Note: the PDK is modified. The flow below ran on ASAP7 with modified .lib files, in which the cells' delays, pin capacitances and power were randomly rescaled. The results are therefore not those of the original ASAP7. The other PDK files (.lef, .gds, wire RC) are unchanged.

$ cat src/rtl/zero_detect_frame_counter.sv
// Frame statistics stage behind the Mealy zero detector.
// Counts detections and longest detection run per frame, one-entry output register.
module zero_detect_frame_counter #(
  parameter int FRAME_LEN = 8,
  parameter int CNT_W     = 4
) (
  input  logic             clk,
  input  logic             reset,
  input  logic             y_in,
  input  logic             bit_valid,
  input  logic             out_ready,
  output logic             out_valid,
  output logic [CNT_W-1:0] count_out,
  output logic [CNT_W-1:0] run_max,
  output logic             ovf_out,
  output logic             frame_drop
);

  localparam logic [0:0] EMPTY = 1'b0;
  localparam logic [0:0] FULL  = 1'b1;

  localparam logic [CNT_W-1:0] SAT  = '1;
  localparam logic [7:0]       LAST = 8'(FRAME_LEN - 1);

  logic [0:0]       state;
  logic [7:0]       bit_idx;
  logic [CNT_W-1:0] cnt;
  logic [CNT_W-1:0] run_cur;
  logic [CNT_W-1:0] run_best;
  logic             ovf_acc;

  logic [CNT_W-1:0] cnt_nxt;
  logic [CNT_W-1:0] run_nxt;
  logic [CNT_W-1:0] best_nxt;
  logic             ovf_nxt;
  logic             frame_end;
  logic             load;
  logic             drop;

  // Next accumulator values include the current bit, so a frame end
  // can publish them directly while the accumulators clear.
  always_comb begin
    cnt_nxt  = cnt;
    run_nxt  = run_cur;
    ovf_nxt  = ovf_acc;
    if (y_in) begin
      if (cnt == SAT) ovf_nxt = 1'b1;
      else            cnt_nxt = cnt + 1'b1;
      if (run_cur == SAT) ovf_nxt = 1'b1;
      else                run_nxt = run_cur + 1'b1;
    end else begin
      run_nxt = '0;
    end
    best_nxt = (run_nxt > run_best) ? run_nxt : run_best;
  end

  assign frame_end = bit_valid && (bit_idx == LAST);
  assign load      = frame_end && ((state == EMPTY) || out_ready);
  assign drop      = frame_end && (state == FULL) && !out_ready;

  always_ff @(posedge clk) begin
    if (reset) begin
      bit_idx  <= '0;
      cnt      <= '0;
      run_cur  <= '0;
      run_best <= '0;
      ovf_acc  <= 1'b0;
    end else if (frame_end) begin
      bit_idx  <= '0;
      cnt      <= '0;
      run_cur  <= '0;
      run_best <= '0;
      ovf_acc  <= 1'b0;
    end else if (bit_valid) begin
      bit_idx  <= bit_idx + 8'd1;
      cnt      <= cnt_nxt;
      run_cur  <= run_nxt;
      run_best <= best_nxt;
      ovf_acc  <= ovf_nxt;
    end
  end

  always_ff @(posedge clk) begin
    if (reset) begin
      state      <= EMPTY;
      count_out  <= '0;
      run_max    <= '0;
      ovf_out    <= 1'b0;
      frame_drop <= 1'b0;
    end else begin
      frame_drop <= drop;
      if (load) begin
        state     <= FULL;
        count_out <= cnt_nxt;
        run_max   <= best_nxt;
        ovf_out   <= ovf_nxt;
      end else if ((state == FULL) && out_ready) begin
        state <= EMPTY;
      end
    end
  end

  assign out_valid = (state == FULL);

endmodule

$ cat config.mk
export PLATFORM = asap7
export DESIGN_NAME = zero_detect_frame_counter
export DESIGN_NICKNAME = d
export VERILOG_FILES = /design/src/rtl/zero_detect_frame_counter.sv
export SDC_FILE = /design/constraint.sdc
export NUM_CORES = 1
export LEC_CHECK = 0
export BC_NLDM_LIB_FILES = /design/modified/asap7sc7p5t_AO_RVT_FF_nldm_211120.lib /design/modified/asap7sc7p5t_INVBUF_RVT_FF_nldm_220122.lib /design/modified/asap7sc7p5t_OA_RVT_FF_nldm_211120.lib /design/modified/asap7sc7p5t_SIMPLE_RVT_FF_nldm_211120.lib /design/modified/asap7sc7p5t_SEQ_RVT_FF_nldm_220123.lib
export BUFFER_PORTS_ARGS = -buffer_cell BUFx2_ASAP7_75t_R
export CORE_MARGIN = 1
export CORE_UTILIZATION = 59
export CORNER = BC
export DETAILED_ROUTE_END_ITERATION = 8
export PLACE_DENSITY = 0.9
export SYNTH_ARGS = -nofsm -noshare
export SYNTH_HDL_FRONTEND = slang
export SYNTH_SLANG_ARGS = --single-unit
$ cat constraint.sdc
# times in ps, capacitances in fF
create_clock -name clk -period 200 [get_ports clk]
set_input_delay 20 -clock clk [delete_from_list [all_inputs] [get_ports clk]]
set_output_delay 20 -clock clk [all_outputs]
set_load 2 [all_outputs]
$ cat asap7_excerpts/config.mk
# Some lines of asap7/config.mk
# The design's config.mk overrides what is set with ?=.
export DONT_USE_CELLS          = *x1p*_ASAP7* *xp*_ASAP7*
export DONT_USE_CELLS          += SDF* ICG*
export MIN_ROUTING_LAYER       ?= M2
export MIN_CLK_ROUTING_LAYER   ?= M4
export MAX_ROUTING_LAYER       ?= M7
$ cat asap7_excerpts/tech.lef
# Some lines of asap7/lef/asap7_tech_1x_201209.lef
LAYER M2
  TYPE ROUTING ;
  DIRECTION HORIZONTAL ;
  WIDTH 0.018 ;
  PITCH 0.045 0.036 ;
END M2
LAYER M3
  TYPE ROUTING ;
  DIRECTION VERTICAL ;
  PITCH 0.036 ;
  WIDTH 0.018 ;
END M3
LAYER M4
  TYPE ROUTING ;
  DIRECTION HORIZONTAL ;
  PITCH 0.048 ;
  WIDTH 0.024 ;
END M4
LAYER M5
  TYPE ROUTING ;
  DIRECTION VERTICAL ;
  PITCH 0.048 ;
  WIDTH 0.024 ;
END M5
LAYER M6
  TYPE ROUTING ;
  DIRECTION HORIZONTAL ;
  PITCH 0.064 ;
  WIDTH 0.032 ;
END M6
LAYER M7
  TYPE ROUTING ;
  DIRECTION VERTICAL ;
  PITCH 0.064 ;
  WIDTH 0.032 ;
  TYPE ROUTING ;
  DIRECTION VERTICAL ;
END M7
# Some lines of asap7/lef/asap7sc7p5t_28_R_1x_220121a.lef
SITE asap7sc7p5t
  CLASS CORE ;
  SIZE 0.054 BY 0.270 ;
END asap7sc7p5t
$ cat asap7_excerpts/setRC.tcl
# Some lines of asap7/setRC.tcl
# kohm/um and fF/um, for estimates until the routed wires are extracted.
set_layer_rc -layer M2 -resistance 4.62311E-02 -capacitance 1.84542E-01
set_layer_rc -layer M3 -resistance 3.63251E-02 -capacitance 1.53955E-01
set_layer_rc -layer M4 -resistance 2.03083E-02 -capacitance 1.89434E-01
set_layer_rc -layer M5 -resistance 1.93005E-02 -capacitance 1.71593E-01
set_layer_rc -layer M6 -resistance 1.18619E-02 -capacitance 1.76146E-01
set_layer_rc -layer M7 -resistance 1.25311E-02 -capacitance 1.47030E-01
set_wire_rc -signal -resistance 3.23151E-02 -capacitance 1.73323E-01
set_wire_rc -clock -resistance 5.13971E-02 -capacitance 1.44549E-01
$ cat asap7_excerpts/modified/cells.lib
/* modified .lib (not the original values) */
/* An excerpt, not the whole library; the values are the modified ones that the flow read. It holds,
   for a selection of cell families, the type with the most total area after synthesis of the first
   run. It also covers part of the worst setup path after layout of the first run. Some of that
   path's arcs have their delay table, with only the index points near the path's slews and loads.
   The other tables are samples, cut to their first index points. Units and nominal conditions, the
   same in each file, are given once. Everything else is left out. */
/* /design/modified/asap7sc7p5t_AO_RVT_FF_nldm_211120.lib (modified) */
library (asap7sc7p5t_AO_RVT_FF_nldm_211120) {
  delay_model : table_lookup;
  capacitive_load_unit (1,ff);
  leakage_power_unit : "1pW";
  time_unit : "1ps";
  voltage_unit : "1V";
  nom_voltage : 0.77;
  lu_table_template (delay_template_7x7_x1) {
    variable_1 : input_net_transition;
    variable_2 : total_output_net_capacitance;
  }
  cell (AOI211x1_ASAP7_75t_R) {
    area : 0.17496;
    leakage_power () {
      value : 29.6444;
    }
    pin (Y) {
      direction : output;
      function : "(!A1 * !B * !C) + (!A2 * !B * !C)";
      timing () {
        related_pin : "A1";
        timing_sense : negative_unate;
        timing_type : combinational;
        cell_rise (delay_template_7x7_x1) {
          index_1 ("5, 10");
          index_2 ("0.72, 1.44, 2.88");
          values ( \
            "7.02745, 9.03893, 13.0226", \
            "7.7945, 9.81521, 13.8053" \
          );
        }
      }
    }
    pin (A1) {
      direction : input;
      capacitance : 1.21797;
    }
    pin (A2) {
      direction : input;
      capacitance : 1.32601;
    }
    pin (B) {
      direction : input;
      capacitance : 1.29685;
    }
    pin (C) {
      direction : input;
      capacitance : 1.40937;
    }
  }
}
/* /design/modified/asap7sc7p5t_INVBUF_RVT_FF_nldm_220122.lib (modified) */
library (asap7sc7p5t_INVBUF_RVT_FF_nldm_211120) {
  lu_table_template (delay_template_7x7_x1) {
    variable_1 : input_net_transition;
    variable_2 : total_output_net_capacitance;
  }
  cell (BUFx2_ASAP7_75t_R) {
    area : 0.0729;
    leakage_power () {
      value : 116.551;
    }
    pin (Y) {
      direction : output;
      function : "A";
      timing () {
        related_pin : "A";
        timing_sense : positive_unate;
        timing_type : combinational;
        cell_rise (delay_template_7x7_x1) {
          index_1 ("5, 10");
          index_2 ("1.44, 2.88");
          values ( \
            "6.92982, 8.17873", \
            "7.7625, 9.00823" \
          );
        }
      }
    }
    pin (A) {
      direction : input;
      capacitance : 0.565501;
    }
  }
  cell (INVx1_ASAP7_75t_R) {
    area : 0.04374;
    leakage_power () {
      value : 26.4191;
    }
    pin (Y) {
      direction : output;
      function : "!A";
      timing () {
        related_pin : "A";
        timing_sense : negative_unate;
        timing_type : combinational;
        cell_rise (delay_template_7x7_x1) {
          index_1 ("5, 10");
          index_2 ("0.72, 1.44");
          values ( \
            "5.0451, 6.96343", \
            "6.48081, 8.59696" \
          );
        }
      }
    }
    pin (A) {
      direction : input;
      capacitance : 0.670042;
    }
  }
}
/* /design/modified/asap7sc7p5t_OA_RVT_FF_nldm_211120.lib (modified) */
library (asap7sc7p5t_OA_RVT_FF_nldm_211120) {
  lu_table_template (delay_template_7x7_x1) {
    variable_1 : input_net_transition;
    variable_2 : total_output_net_capacitance;
  }
  power_lut_template (power_template_7x7_x1) {
    variable_1 : input_transition_time;
    variable_2 : total_output_net_capacitance;
  }
  cell (OA211x2_ASAP7_75t_R) {
    area : 0.11664;
    leakage_power () {
      value : 73.6129;
    }
    pin (Y) {
      direction : output;
      function : "(A1 * B * C) + (A2 * B * C)";
      timing () {
        related_pin : "A1";
        timing_sense : positive_unate;
        timing_type : combinational;
        cell_rise (delay_template_7x7_x1) {
          index_1 ("5, 10");
          index_2 ("1.44, 2.88, 5.76");
          values ( \
            "11.0346, 12.6788, 15.3943", \
            "11.8439, 13.4335, 16.1621" \
          );
        }
      }
      internal_power () {
        related_pin : "C";
        when : "(!A1 * A2 * B)";
        rise_power (power_template_7x7_x1) {
          index_1 ("5, 10");
          index_2 ("1.44, 2.88");
          values ( \
            "0.437787, 0.449231", \
            "0.433727, 0.444784" \
          );
        }
      }
    }
    pin (A1) {
      direction : input;
      capacitance : 0.671046;
    }
    pin (A2) {
      direction : input;
      capacitance : 0.70732;
    }
    pin (B) {
      direction : input;
      capacitance : 0.541901;
    }
    pin (C) {
      direction : input;
      capacitance : 0.554604;
    }
  }
}
/* /design/modified/asap7sc7p5t_SIMPLE_RVT_FF_nldm_211120.lib (modified) */
library (asap7sc7p5t_SIMPLE_RVT_FF_nldm_250407) {
  lu_table_template (delay_template_7x7) {
    variable_1 : input_net_transition;
    variable_2 : total_output_net_capacitance;
  }
  power_lut_template (power_template_7x7) {
    variable_1 : input_transition_time;
    variable_2 : total_output_net_capacitance;
  }
  cell (AND2x2_ASAP7_75t_R) {
    area : 0.08748;
    pin (Y) {
      direction : output;
      function : "(A * B)";
      timing () {
        related_pin : "B";
        timing_sense : positive_unate;
        timing_type : combinational;
        cell_rise (delay_template_7x7) {
          index_1 ("5, 10, 20");
          index_2 ("1.44, 2.88");
          values ( \
            "13.0973, 15.3576", \
            "14.4067, 16.6571", \
            "16.8066, 19.0559" \
          );
        }
      }
    }
    pin (A) {
      direction : input;
      capacitance : 0.576838;
    }
    pin (B) {
      direction : input;
      capacitance : 0.588551;
    }
  }
  cell (AND3x1_ASAP7_75t_R) {
    area : 0.08748;
    cell_leakage_power : 43.848;
    leakage_power () {
      value : 43.848;
    }
    pin (Y) {
      direction : output;
      function : "(A * B * C)";
    }
    pin (A) {
      direction : input;
      capacitance : 0.666388;
    }
    pin (B) {
      direction : input;
      capacitance : 0.624696;
    }
    pin (C) {
      direction : input;
      capacitance : 0.658325;
    }
  }
  cell (MAJx2_ASAP7_75t_R) {
    area : 0.13122;
    cell_leakage_power : 97.9634;
    leakage_power () {
      value : 97.9634;
    }
    pin (Y) {
      direction : output;
      function : "(A * B) + (A * C) + (B * C)";
      timing () {
        related_pin : "A";
        timing_sense : positive_unate;
        timing_type : combinational;
        cell_rise (delay_template_7x7) {
          index_1 ("5, 10");
          index_2 ("1.44, 2.88, 5.76");
          values ( \
            "11.0522, 12.7622, 15.6873", \
            "12.0128, 13.7201, 16.6381" \
          );
        }
      }
    }
    pin (A) {
      direction : input;
      capacitance : 0.759102;
    }
    pin (B) {
      direction : input;
      capacitance : 1.4383;
    }
    pin (C) {
      direction : input;
      capacitance : 1.23862;
    }
  }
  cell (NAND2x1_ASAP7_75t_R) {
    area : 0.08748;
    cell_leakage_power : 83.246;
    leakage_power () {
      value : 83.246;
    }
    pin (Y) {
      direction : output;
      function : "(!A) + (!B)";
      timing () {
        related_pin : "A";
        timing_sense : negative_unate;
        timing_type : combinational;
        cell_rise (delay_template_7x7) {
          index_1 ("5, 10");
          index_2 ("0.72, 1.44, 2.88");
          values ( \
            "7.59984, 9.56206, 13.3763", \
            "9.2061, 11.18, 15.0203" \
          );
        }
      }
      internal_power () {
        related_pin : "B";
        rise_power (power_template_7x7) {
          index_1 ("5, 10");
          index_2 ("0.72, 1.44");
          values ( \
            "0.31338, 0.342626", \
            "0.285821, 0.311195" \
          );
        }
      }
    }
    pin (A) {
      direction : input;
      capacitance : 1.54294;
    }
    pin (B) {
      direction : input;
      capacitance : 1.54519;
    }
  }
  cell (NOR2x1_ASAP7_75t_R) {
    area : 0.08748;
    cell_leakage_power : 58.2586;
    leakage_power () {
      value : 58.2586;
    }
    pin (Y) {
      direction : output;
      function : "(!A * !B)";
      timing () {
        related_pin : "A";
        timing_sense : negative_unate;
        timing_type : combinational;
        cell_rise (delay_template_7x7) {
          index_1 ("5, 10, 20");
          index_2 ("0.72, 1.44");
          values ( \
            "4.59917, 5.87965", \
            "5.42528, 6.74663", \
            "6.48957, 8.06499" \
          );
        }
      }
    }
    pin (A) {
      direction : input;
      capacitance : 1.61237;
    }
    pin (B) {
      direction : input;
      capacitance : 1.6342;
    }
  }
  cell (OR3x1_ASAP7_75t_R) {
    area : 0.08748;
    cell_leakage_power : 62.6138;
    leakage_power () {
      value : 62.6138;
    }
    pin (Y) {
      direction : output;
      function : "(A) + (B) + (C)";
      timing () {
        related_pin : "C";
        timing_sense : positive_unate;
        timing_type : combinational;
        cell_fall (delay_template_7x7) {
          index_1 ("10, 20, 40");
          index_2 ("1.44, 2.88, 5.76");
          values ( \
            "22.5026, 26.6331, 33.798", \
            "24.1428, 28.2752, 35.4463", \
            "26.6992, 30.9509, 38.2233" \
          );
        }
      }
    }
    pin (A) {
      direction : input;
      capacitance : 0.960932;
    }
    pin (B) {
      direction : input;
      capacitance : 0.901385;
    }
    pin (C) {
      direction : input;
      capacitance : 0.950014;
    }
  }
  cell (OR4x1_ASAP7_75t_R) {
    area : 0.10206;
    pin (Y) {
      direction : output;
      function : "(A) + (B) + (C) + (D)";
      timing () {
        related_pin : "D";
        timing_sense : positive_unate;
        timing_type : combinational;
        cell_fall (delay_template_7x7) {
          index_1 ("20, 40");
          index_2 ("2.88, 5.76, 11.52");
          values ( \
            "34.303, 41.9742, 55.6833", \
            "36.7334, 44.4701, 58.195" \
          );
        }
      }
    }
    pin (A) {
      direction : input;
      capacitance : 0.965687;
    }
    pin (B) {
      direction : input;
      capacitance : 0.902058;
    }
    pin (C) {
      direction : input;
      capacitance : 0.900131;
    }
    pin (D) {
      direction : input;
      capacitance : 0.926751;
    }
  }
  cell (XOR2x2_ASAP7_75t_R) {
    area : 0.16038;
    cell_leakage_power : 126.176;
    leakage_power () {
      value : 126.176;
    }
    pin (Y) {
      direction : output;
      function : "(A * !B) + (!A * B)";
      timing () {
        related_pin : "B";
        timing_sense : non_unate;
        timing_type : combinational;
        cell_rise (delay_template_7x7) {
          index_1 ("10, 20");
          index_2 ("1.44, 2.88, 5.76");
          values ( \
            "14.4735, 15.9701, 18.5175", \
            "16.1608, 17.6561, 20.2048" \
          );
        }
      }
    }
    pin (A) {
      direction : input;
      capacitance : 1.03566;
    }
    pin (B) {
      direction : input;
      capacitance : 1.12501;
    }
  }
}
/* /design/modified/asap7sc7p5t_SEQ_RVT_FF_nldm_220123.lib (modified) */
library (asap7sc7p5t_SEQ_RVT_FF_nldm_220123) {
  lu_table_template (delay_template_7x7) {
    variable_1 : input_net_transition;
    variable_2 : total_output_net_capacitance;
  }
  power_lut_template (passive_power_template_7x1) {
    variable_1 : input_transition_time;
  }
  cell (DFFHQNx1_ASAP7_75t_R) {
    area : 0.2916;
    leakage_power () {
      value : 125.079;
    }
    pin (QN) {
      direction : output;
      function : "IQN";
      timing () {
        related_pin : "CLK";
        timing_sense : non_unate;
        timing_type : rising_edge;
        cell_fall (delay_template_7x7) {
          index_1 ("10, 20");
          index_2 ("2.88, 5.76");
          values ( \
            "37.0617, 44.6804", \
            "39.3922, 47.0134" \
          );
        }
      }
    }
    pin (CLK) {
      direction : input;
      capacitance : 0.741254;
      internal_power () {
        when : "(!D * !QN)";
        fall_power (passive_power_template_7x1) {
          index_1 ("5, 10");
          values ( \
            "0.883225, 0.876096" \
          );
        }
      }
    }
    pin (D) {
      direction : input;
      capacitance : 0.882317;
    }
    ff (IQN,IQNN) {
      clocked_on : "CLK";
      next_state : "!D";
    }
  }
}
The following results are with the modified .lib, not the original.
* After elaboration in Yosys (flattened, before gate mapping)
Index checks and enable logic that the tools add are counted.
** Storage, ports and cells
- Register bits :: 32
- Input port bits :: 5
- Word-level logic and storage cells :: 37
** Cells by class
- $add $sub $neg :: 3
- $lt $le $gt $ge :: 1
- Eq/ne operators :: 3
- Mux-type cells :: 10
- Bitwise logic cells :: 1
- Reduce and logical (&&, ||, !) cells :: 9
** Operators by type and width (count)
- $mux W4 :: 5
- $add A4 B1 Y4 const B :: 2
- $add A8 B1 Y8 const B :: 1
- $eq A4 B4 Y1 const B :: 2
- $eq A8 B3 Y1 const B :: 1
- $logic_and A1 B1 Y1 :: 5
- $mux W1 :: 5
- $gt A4 B4 Y1 :: 1
- $reduce_bool A2 Y1 :: 1
- $reduce_or A2 Y1 :: 1
- $logic_not A1 Y1 :: 1
- $logic_or A1 B1 Y1 :: 1
- $not A1 Y1 :: 1

* Longest topological paths before layout
Gate-level depths: netlist of the first run.
- Depth in word-level cells :: 5
- Depth in mapped cells :: 8
- Gate-level depth less buffers :: 6

* Worst setup path before layout of the first run
OpenSTA, ideal clock, no wires.
- Path type :: reg2reg
- From :: reg bit_idx[1]
- To :: reg bit_idx[7]
- Library setup time :: 12.9 ps
- Arrival :: 162.1 ps
- Required time :: 187.1 ps
- Slack :: 25.0 ps
- Cell stages (with the launch flop) :: 6
- Buffers on the path :: 0
- Cell sequence :: DFFHQNx1 OR4x1 OR3x1 OR3x1 XOR2x2 AND2x2
** On the way
- Cells in the longest elaborated chain, start to end :: 3
- Elaborated cells between the ends (all ways) :: 4
** RTL lines
- from (decl) :: line 26 : logic [7:0] bit_idx;
- from (signal assigned) :: line 75 : bit_idx <= bit_idx + 8'd1;
- parallel branches: the longest is 3 deep, another holds $add A8 B1 Y8
Parallel ways; which one is timed is not known.
A chain may end at the register's enable or synchronous reset.

* Worst setup path after layout of the first run
- From :: reg bit_idx[2]
- To :: reg bit_idx[7]
The elaborated chain is that of the path after synthesis.

* The excerpt's cells in the synthesized netlist of the first run
** Instances and area
- DFFHQNx1 :: count 32, area of all instances 9.331 sq um
- OA211x2 :: count 15, area of all instances 1.750 sq um
- NAND2x1 :: count 16, area of all instances 1.400 sq um
- AOI211x1 :: count 6, area of all instances 1.050 sq um
- INVx1 :: count 24, area of all instances 1.050 sq um
- AND3x1 :: count 10, area of all instances 0.875 sq um
- AND2x2 :: count 9, area of all instances 0.787 sq um
- NOR2x1 :: count 7, area of all instances 0.612 sq um
- BUFx2 :: count 8, area of all instances 0.583 sq um
- XOR2x2 :: count 3, area of all instances 0.481 sq um
- OR3x1 :: count 5, area of all instances 0.437 sq um
- MAJx2 :: count 3, area of all instances 0.394 sq um
- OR4x1 :: count 2, area of all instances 0.204 sq um
- types not in the excerpt (16) :: count 56, area of all instances 6.138 sq um
- all cells :: count 196, area of all instances 25.092 sq um

* Cell delays on the worst setup path of the routed design of the first run
Loads are pin plus wire capacitance. Wire resistance can move a delay away from a plain table lookup.
** Start of the path
- Path type :: reg2reg
- Launch clock arrival :: 21.5 ps
** Arc by arc
- DFFHQNx1 :: pins CLK->QN, edges rise->fall, input wire delay 0.0 ps, input slew 16.9 ps, load 4.66 fF, arc delay 43.1 ps
- OR4x1 :: pins D->Y, edges fall->fall, input wire delay 0.3 ps, input slew 30.3 ps, load 4.47 fF, arc delay 39.7 ps
- OR3x1 :: pins C->Y, edges fall->fall, input wire delay 0.3 ps, input slew 29.0 ps, load 4.51 fF, arc delay 33.2 ps
- OR3x1 :: pins C->Y, edges fall->fall, input wire delay 0.5 ps, input slew 27.8 ps, load 1.81 fF, arc delay 26.2 ps
- XOR2x2 :: pins B->Y, edges fall->rise, input wire delay 0.1 ps, input slew 14.2 ps, load 0.71 fF, arc delay 14.4 ps
- AND2x2 :: pins B->Y, edges rise->rise, input wire delay 0.1 ps, input slew 3.9 ps, load 0.93 fF, arc delay 12.0 ps
** End of the path
- Arrival :: 191.4 ps
- Required time :: 216.4 ps
- Slack :: 25.0 ps

The following results are with the modified .lib, not the original.
==> flow_summary.ini, run 1 <==
[status]
outcome = complete, no violations

[worst_hold_path]
hold_class = input port to flip-flop

[drt]
drtPass1Iterations = 2
vias = 1712
drt-total-wl_um = 392
drt-initial-drc-count = 4
postRouteAntennaNets = 0
avgViaCountPerCell = 6.610
wl_per_cell_um = 1.514
drc_errors = 0

[yosys]
ys_types = 29
async_reset_ff_share_pct = 0
synth_seq_area_share_pct = 37.19
synth_top_area_share_pct = 37.19
synth-seq-cells = 32
yosysTopAreaCell = DFFHQNx1
ys_warn_count = 1
ys_top_cells_by_count = 32 x DFFHQNx1, 24 x INVx1, 16 x NAND2x1
synth_area_per_cell_um2 = 0.1280
syn_nets = 201
synthTopCellsByArea = DFFHQNx1 37%, OA211x2 7.0%, NAND2x1 5.6%
syn_inst = 196
synth_area_um2 = 25.09
ys.flop_type = DFFHQNx1
synth_most_common_cell = DFFHQNx1

[sta]
setup_viol = 0
fin_crit_sh_pct = 87.50
layout_min_cycle_time_ps = 175.0
worst_clock_skew_ps = 2.599
setup_ws_ps = 24.99
fmax_ghz = 5.714
rsz0062_at_grt = no
tightest_slew_ps = 82.67
setup-tns-final_ps = 0
hold_viol_final = 0
holdWs_ps = 3.182
max_slew_margin_pct = 74.17
maxSlewViolCount = 0

[worst_setup_path]
cp_max_fo = 4
critPathKind = flip-flop to flip-flop
path_buf_inv = 0
path_cells = OR4x1 > OR3x1 > OR3x1 > XOR2x2 > AND2x2
max_stage_delay_ps = 43
worstPathRequired_ps = 216
cp_slowest_cell = DFFHQNx1
endpoint_kind = flip-flop
crit_arrival_ps = 191
crit_top_cell = OR3x1
crit_path_start_kind = flip-flop
crit_family = simple AND/OR/NAND/NOR gates

[pwr]
total_power_uw = 655.4
peakVddDrop_mv = 6.219
powerDensity_nw_per_um2 = 23610
p_leak_nw = 15.80

[clock_tree]
root_buffer = BUFx2
clock_latency_ps = 22
cts_tree = done
hold_buffers = 0
cts_buffers = 5
htreeDepth = 2
postCtsSetupBuffers = 0
cts_buffer_depth = 2
clock-sinks = 32
clk_pin_slew_ps = 17
cts_resized = 0

[floorplan]
die_w_um = 8.521
rows = 23
core-area_um2 = 40.24
die_area_um2 = 72.61
die_h_um = 8.521
start_util_pct = 62.35
ioPinCount = 16

[global_routing]
grt.total_usage_pct = 7.383
grt_pass1_vias = 1558
grt_max_degree = 16
grt_pass1_wl_um = 664
overflow = 0

[finish]
diodes = 0
nets = 217
synthToLayoutAreaGrowth_pct = 10.63
drive_above_1_share_pct = 38.03
post-route-util_pct = 68.99

[place]
dp_hpwl_um = 293.7
port_buffers = 15
gp_congestion = 0.4979
place_ws_ps = 23.50

[flow_run]
drv_cap = 0
routing by layer:
layer | GRT usage, % | part of all wire, % | vias to the layer above | wire (um)
M5 | 2.418 | 1.8 | 0 | 7
M3 | 14.42 | 47 | 101 | 186
M6 | 0 | 0 | 0 | 0
M1 | - | - | 693 | -
M2 | 16.86 | 39 | 907 | 151
M4 | 2.305 | 12 | 11 | 46
M7 | 0 | 0 | - | 0
flip-flops by register name, summed over array words and instances (netlist names), 4 cells and up:
signal,cells
run_best,4
cnt,4
count_out,4
bit_idx,8
run_max,4
run_cur,4
cell usage in the layout (no fill, tap or decap), drive strengths merged, types with 8 or more instances in the layout:
cell    synthesis  final
AND2            9      9
AND3           10     10
AO21           11     11
BUF            16     32
DFFHQN         32     32
INV            24     25
NAND2          16     16
OA21            9      9
OA211          15     15
OR3             8      8
logic make-up after synthesis:
family | after synthesis | synth area share (%)
buffers and inverters | 40 | 10.46
XOR/XNOR | 3 | 1.917
adder cells (fa/ha/maj) | 3 | 1.569
AO/OA/AOI/OAI | 54 | 24.75
flip-flops | 32 | 37.19
AND/OR/NAND/NOR | 64 | 24.11
final cells by class:
type	instances	area, um2
multi-input combinational	124	13.14
fill	188	12.48
sequential	32	9.331
timing repair buffer	25	1.968
tap	46	1.341
inverter	24	1.050
clock buffer	7	0.8311
clock inverter	1	0.1021
final timing paths:
kind | from | to | slack, ps | cells after the start
max | bit_idx[2]$_SDFFE_PP0P_ | bit_idx[7]$_SDFFE_PP0P_ | 25 | 5
min | reset | ovf_out$_SDFFE_PP0P_ | 3 | 2
max reg2reg | bit_idx[2]$_SDFFE_PP0P_ | bit_idx[7]$_SDFFE_PP0P_ | 25 | 5
min reg2reg | ovf_acc$_SDFFE_PP0P_ | ovf_acc$_SDFFE_PP0P_ | 31 | 1
stage by stage:
stage / area, um2 / cells
after floorplan: 25.09 / 196
after global placement: 26.83 / 251
after detailed placement: 26.83 / 251
after CTS: 27.76 / 259
after global routing: 27.76 / 259
final: 27.76 / 259
power breakdown:
part           leakage [nW]  switching, mW  internal (mW)
sequential             4.36        0.00637          0.300
clock                 0.969          0.112          0.153
combinational          10.5         0.0422         0.0420
Note: power is estimated with default switching activity, not from simulation.
==> inputs of run 2 (changes only) <==
PLACE_DENSITY = not set   (was 0.9)
PLACE_DENSITY_LB_ADDON = 0.08   (was not set)
The following results are with the modified .lib, not the original.
==> flow_summary.ini, run 2 (synthesis gave the netlist of run 1 again) <==
[status]
outcome = complete, no violations

[floorplan]
rows = 23
die_w_um = 8.521
die_h_um = 8.521
die_area_um2 = 72.61
ioPinCount = 16
start_util_pct = 62.35
core-area_um2 = 40.24

[global_routing]
grtUsagem4_pct = 3.132
grt.total_usage_pct = 7.769
busiest_layer = M2
grt_max_degree = 14
gr-usage-m3_pct = 15.84
grt_pass1_vias = 1612
use_m2_pct = 16.98
overflow = 0
grt_pass1_wl_um = 697

[pwr]
powerDensity_nw_per_um2 = 21410
pwr-share-seq_pct = 52.6
total_power_uw = 582.7
switching_power_uw = 159.8
peakVddDrop_mv = 6.342
p_sw_share_pct = 27.43
p_comb_share_pct = 14.2
internal_power_uw = 422.9
p_leak_nw = 14.91
p_clk_share_pct = 33.1

[sta]
layout_min_cycle_time_ps = 181.4
tightest_slew_ps = 61.87
rsz0062_at_grt = no
fin_crit_sh_pct = 90.68
maxSlewViolCount = 0
hold_viol_final = 0
max_slew_margin_pct = 80.66
setup-tns-final_ps = 0
setup_viol = 0
fmax_ghz = 5.514
worst_clock_skew_ps = 2.201

[worst_setup_path]
worstPathRequired_ps = 219
r2r-start = run_cur[1]$_SDFFE_PP0P_
cp_max_fo = 7
max_stage_delay_ps = 49
crit_path_start_kind = flip-flop
crit_arrival_ps = 201
endpoint_kind = flip-flop
r2r_setup_slack_ps = 19
critPathKind = flip-flop to flip-flop
path_cells = OR2x6 > OR3x2 > AND3x1 > MAJx2 > OR4x1 > OA211x2
crit_path_start = run_cur[1]$_SDFFE_PP0P_
cp_slowest_cell = DFFHQNx1

[clock_tree]
postCtsSetupBuffers = 0
hold_buffers = 0
cts_buffers = 5
clk_pin_slew_ps = 16
htreeDepth = 2
cts_buffer_depth = 2
cts_tree = done
cts_resized = 0
clock-sinks = 32
root_buffer = BUFx2
clock_latency_ps = 21

[finish]
regMostFlops = bit_idx
final_common_cell = DFFHQNx1
post-route-util_pct = 67.64
fin_area_um2 = 27.22
diodes = 0
drive_above_1_share_pct = 37.14
nets = 214
largest_reg_flops = 8
layout_common_cells = 32 x DFFHQNx1, 24 x INVx1, 20 x BUFx2
synthToLayoutAreaGrowth_pct = 8.484
finalNonFillerCells = 256

[drt]
avgViaCountPerCell = 6.590
drc_errors = 0
drt-initial-drc-count = 19
wl_per_cell_um = 1.664
postRouteAntennaNets = 0
drtPass1Iterations = 2
drt-total-wl_um = 426
vias = 1687

[place]
port_buffers = 15
dp_hpwl_um = 325
gp_congestion = 0.5203
place_inst = 248
place_area_um2 = 26.56

[flow_run]
drv_cap = 0

[worst_hold_path]
hold_class = input port to flip-flop
hold_start = reset
## run 2: worst paths after layout
path | cells after the start | end
worst min-delay path | 2 | count_out[3]$_SDFFE_PP0P_
worst max-delay path | 6 | run_max[0]$_SDFFE_PP0P_
worst max register to register | 6 | run_max[0]$_SDFFE_PP0P_
worst min register to register | 1 | ovf_acc$_SDFFE_PP0P_
## run 2: critical path: cells and delay by family, from the launching register on
family          cells  cell delay, ps
compound gates      1              15
fa+ha+maj           1              19
flops               1              49
simple gates        4              95
## run 2: stage by stage
| stage | hold WS, ps | setup WS (ps) |
|---|---|---|
| floorplan | 26.36 | 24.96 |
| global placement | 27.64 | 22.39 |
| detailed placement | 27.92 | 19.20 |
| CTS | 3.369 | 19.94 |
| global route | 2.753 | 17.86 |
| finish | 3.385 | 18.63 |
## run 2: metal layers
metal,vias up,part of all wire [%],wire (um)
M1,687,-,-
M2,898,39,166
M3,90,50,212
M4,12,8.9,38
M5,0,1.9,8
M6,0,0,0
M7,-,0,0
## run 2: power groups by stage
stage          combinational, mW  sequential [mW]  clock (mW)
2_1_floorplan             0.0815            0.314           0
3_3_place_gp              0.0812            0.317           0
5_1_grt                   0.0847            0.307       0.203
4_1_cts                   0.0826            0.307       0.196
6_report                  0.0828            0.307       0.193
3_5_place_dp              0.0823            0.317           0
## run 2: final cells by class
type | instances | area (um2)
timing repair buffer | 22 | 1.706
tap | 46 | 1.341
inverter | 24 | 1.050
fill | 201 | 13.02
clock inverter | 2 | 0.1750
clock buffer | 6 | 0.4811
multi-input combinational | 124 | 13.14
sequential | 32 | 9.331
==> inputs of run 3 (changes only) <==
HOLD_SLACK_MARGIN = 10.0   (was not set)
The following results are with the modified .lib, not the original.
==> flow_summary.ini, run 3 (synthesis gave the netlist of run 1 again) <==
[sta]
rsz0062_at_grt = no
layout_min_cycle_time_ps = 180.6
setup-tns-final_ps = 0
maxSlewViolCount = 0
holdWs_ps = 11.67
max_slew_margin_pct = 80.66
hold_viol_final = 0
tightest_slew_ps = 61.89
fin_crit_sh_pct = 90.31
setup_viol = 0
fmax_ghz = 5.536
worst_clock_skew_ps = 2.347

[clock_tree]
clk_pin_slew_ps = 17
root_buffer = BUFx2
cts_buffers = 5
htreeDepth = 2
postCtsSetupBuffers = 0
hold_buffers = 2
cts_buffer_depth = 2
cts_resized = 0
clock_latency_ps = 21
cts_tree = done
clock-sinks = 32

[finish]
nets = 216
post-route-util_pct = 68.01
synthToLayoutAreaGrowth_pct = 9.065
layout_common_cells = 32 x DFFHQNx1, 24 x INVx1, 22 x BUFx2
regMostFlops = bit_idx
drive_above_1_share_pct = 37.74
diodes = 0
fill_cells = 201
finalNonFillerCells = 258
final_common_cell = DFFHQNx1
largest_reg_flops = 8

[floorplan]
start_util_pct = 62.35
rows = 23
die_area_um2 = 72.61
die_h_um = 8.521
die_w_um = 8.521
ioPinCount = 16
core-area_um2 = 40.24

[worst_setup_path]
r2r-start = run_cur[1]$_SDFFE_PP0P_
cp_slowest_cell = DFFHQNx1
path_buf_inv = 0
path_cells = OR2x6 > OR3x2 > AND3x1 > MAJx2 > OR4x1 > OA211x2
crit_path_start = run_cur[1]$_SDFFE_PP0P_
crit_arrival_ps = 200
crit_path_start_kind = flip-flop
cp_max_fo = 7
critPathKind = flip-flop to flip-flop
max_stage_delay_ps = 49
worstPathRequired_ps = 220
endpoint_kind = flip-flop
crit_family = simple AND/OR/NAND/NOR gates

[pwr]
total_power_uw = 584.6
p_leak_nw = 15.03
p_sw_share_pct = 27.50
pwr-share-seq_pct = 52.5
p_comb_share_pct = 14.4
switching_power_uw = 160.8
peakVddDrop_mv = 6.357
internal_power_uw = 423.8
powerDensity_nw_per_um2 = 21360
p_clk_share_pct = 33.2

[place]
port_buffers = 15
dp_hpwl_um = 325
gp_congestion = 0.5203
place_inst = 248

[global_routing]
grtUsagem4_pct = 3.132
grt_pass1_wl_um = 704
busiest_layer = M2
grt_max_degree = 14
use_m2_pct = 17.25
grt_pass1_vias = 1626
gr-usage-m3_pct = 15.93
grt.total_usage_pct = 7.842
overflow = 0

[worst_hold_path]
hold_class = input port to flip-flop
hold_start = out_ready

[drt]
drtPass1Iterations = 2
drt-initial-drc-count = 18
drt-total-wl_um = 430
postRouteAntennaNets = 0
wl_per_cell_um = 1.667
avgViaCountPerCell = 6.605
vias = 1704
drc_errors = 0

[flow_run]
drv_cap = 0

[status]
outcome = complete, no violations
## run 3: metal layers
| metal | wire [um] | part of all wire (%) | up-vias |
|---|---|---|---|
| M1 | - | - | 691 |
| M5 | 8 | 1.9 | 0 |
| M7 | 0 | 0 | - |
| M2 | 168 | 39 | 915 |
| M3 | 213 | 50 | 86 |
| M6 | 0 | 0 | 0 |
| M4 | 40 | 9.3 | 12 |
## run 3: layout make-up
class | count | area, um2 | area share, %
flip-flops and latches | 32 | 9.331 | 34.10
well taps | 46 | 1.341 | 4.901
multi-input cells | 124 | 13.14 | 48.00
inverters | 24 | 1.050 | 3.836
clock buffers | 6 | 0.4811 | 1.758
repair buffers | 24 | 1.852 | 6.766
clock inverters | 2 | 0.1750 | 0.6393
## run 3: power by group through the flow
stage / clock, mW / sequential (mW) / combinational (mW)
CTS: 0.196 / 0.307 / 0.0838
finish: 0.194 / 0.307 / 0.0840
global route: 0.203 / 0.307 / 0.0859
global placement: 0 / 0.317 / 0.0812
floorplan: 0 / 0.314 / 0.0815
detailed placement: 0 / 0.317 / 0.0823
## run 3: worst paths after layout
check	endpoint	slack, ps	cells past startpoint
worst max-delay path	run_max[0]$_SDFFE_PP0P_	19	6
worst min-delay path	out_valid$_SDFFE_PP0P_	12	3
worst max register to register	run_max[0]$_SDFFE_PP0P_	19	6
worst min register to register	ovf_acc$_SDFFE_PP0P_	31	1
## run 3: tightest hold or removal path, stage by stage
cell	delay, ps
BUFx2	7
NOR2x1	6
OA21x2	10
## run 3: metrics by stage
stage / area [um2] / worst slack [ps]
6_report: 27.37 / 19.38
4_1_cts: 27.37 / 19.94
3_3_place_gp: 26.56 / 22.39
5_1_grt: 27.37 / 17.86
3_5_place_dp: 26.56 / 19.20
2_1_floorplan: 25.09 / 24.96
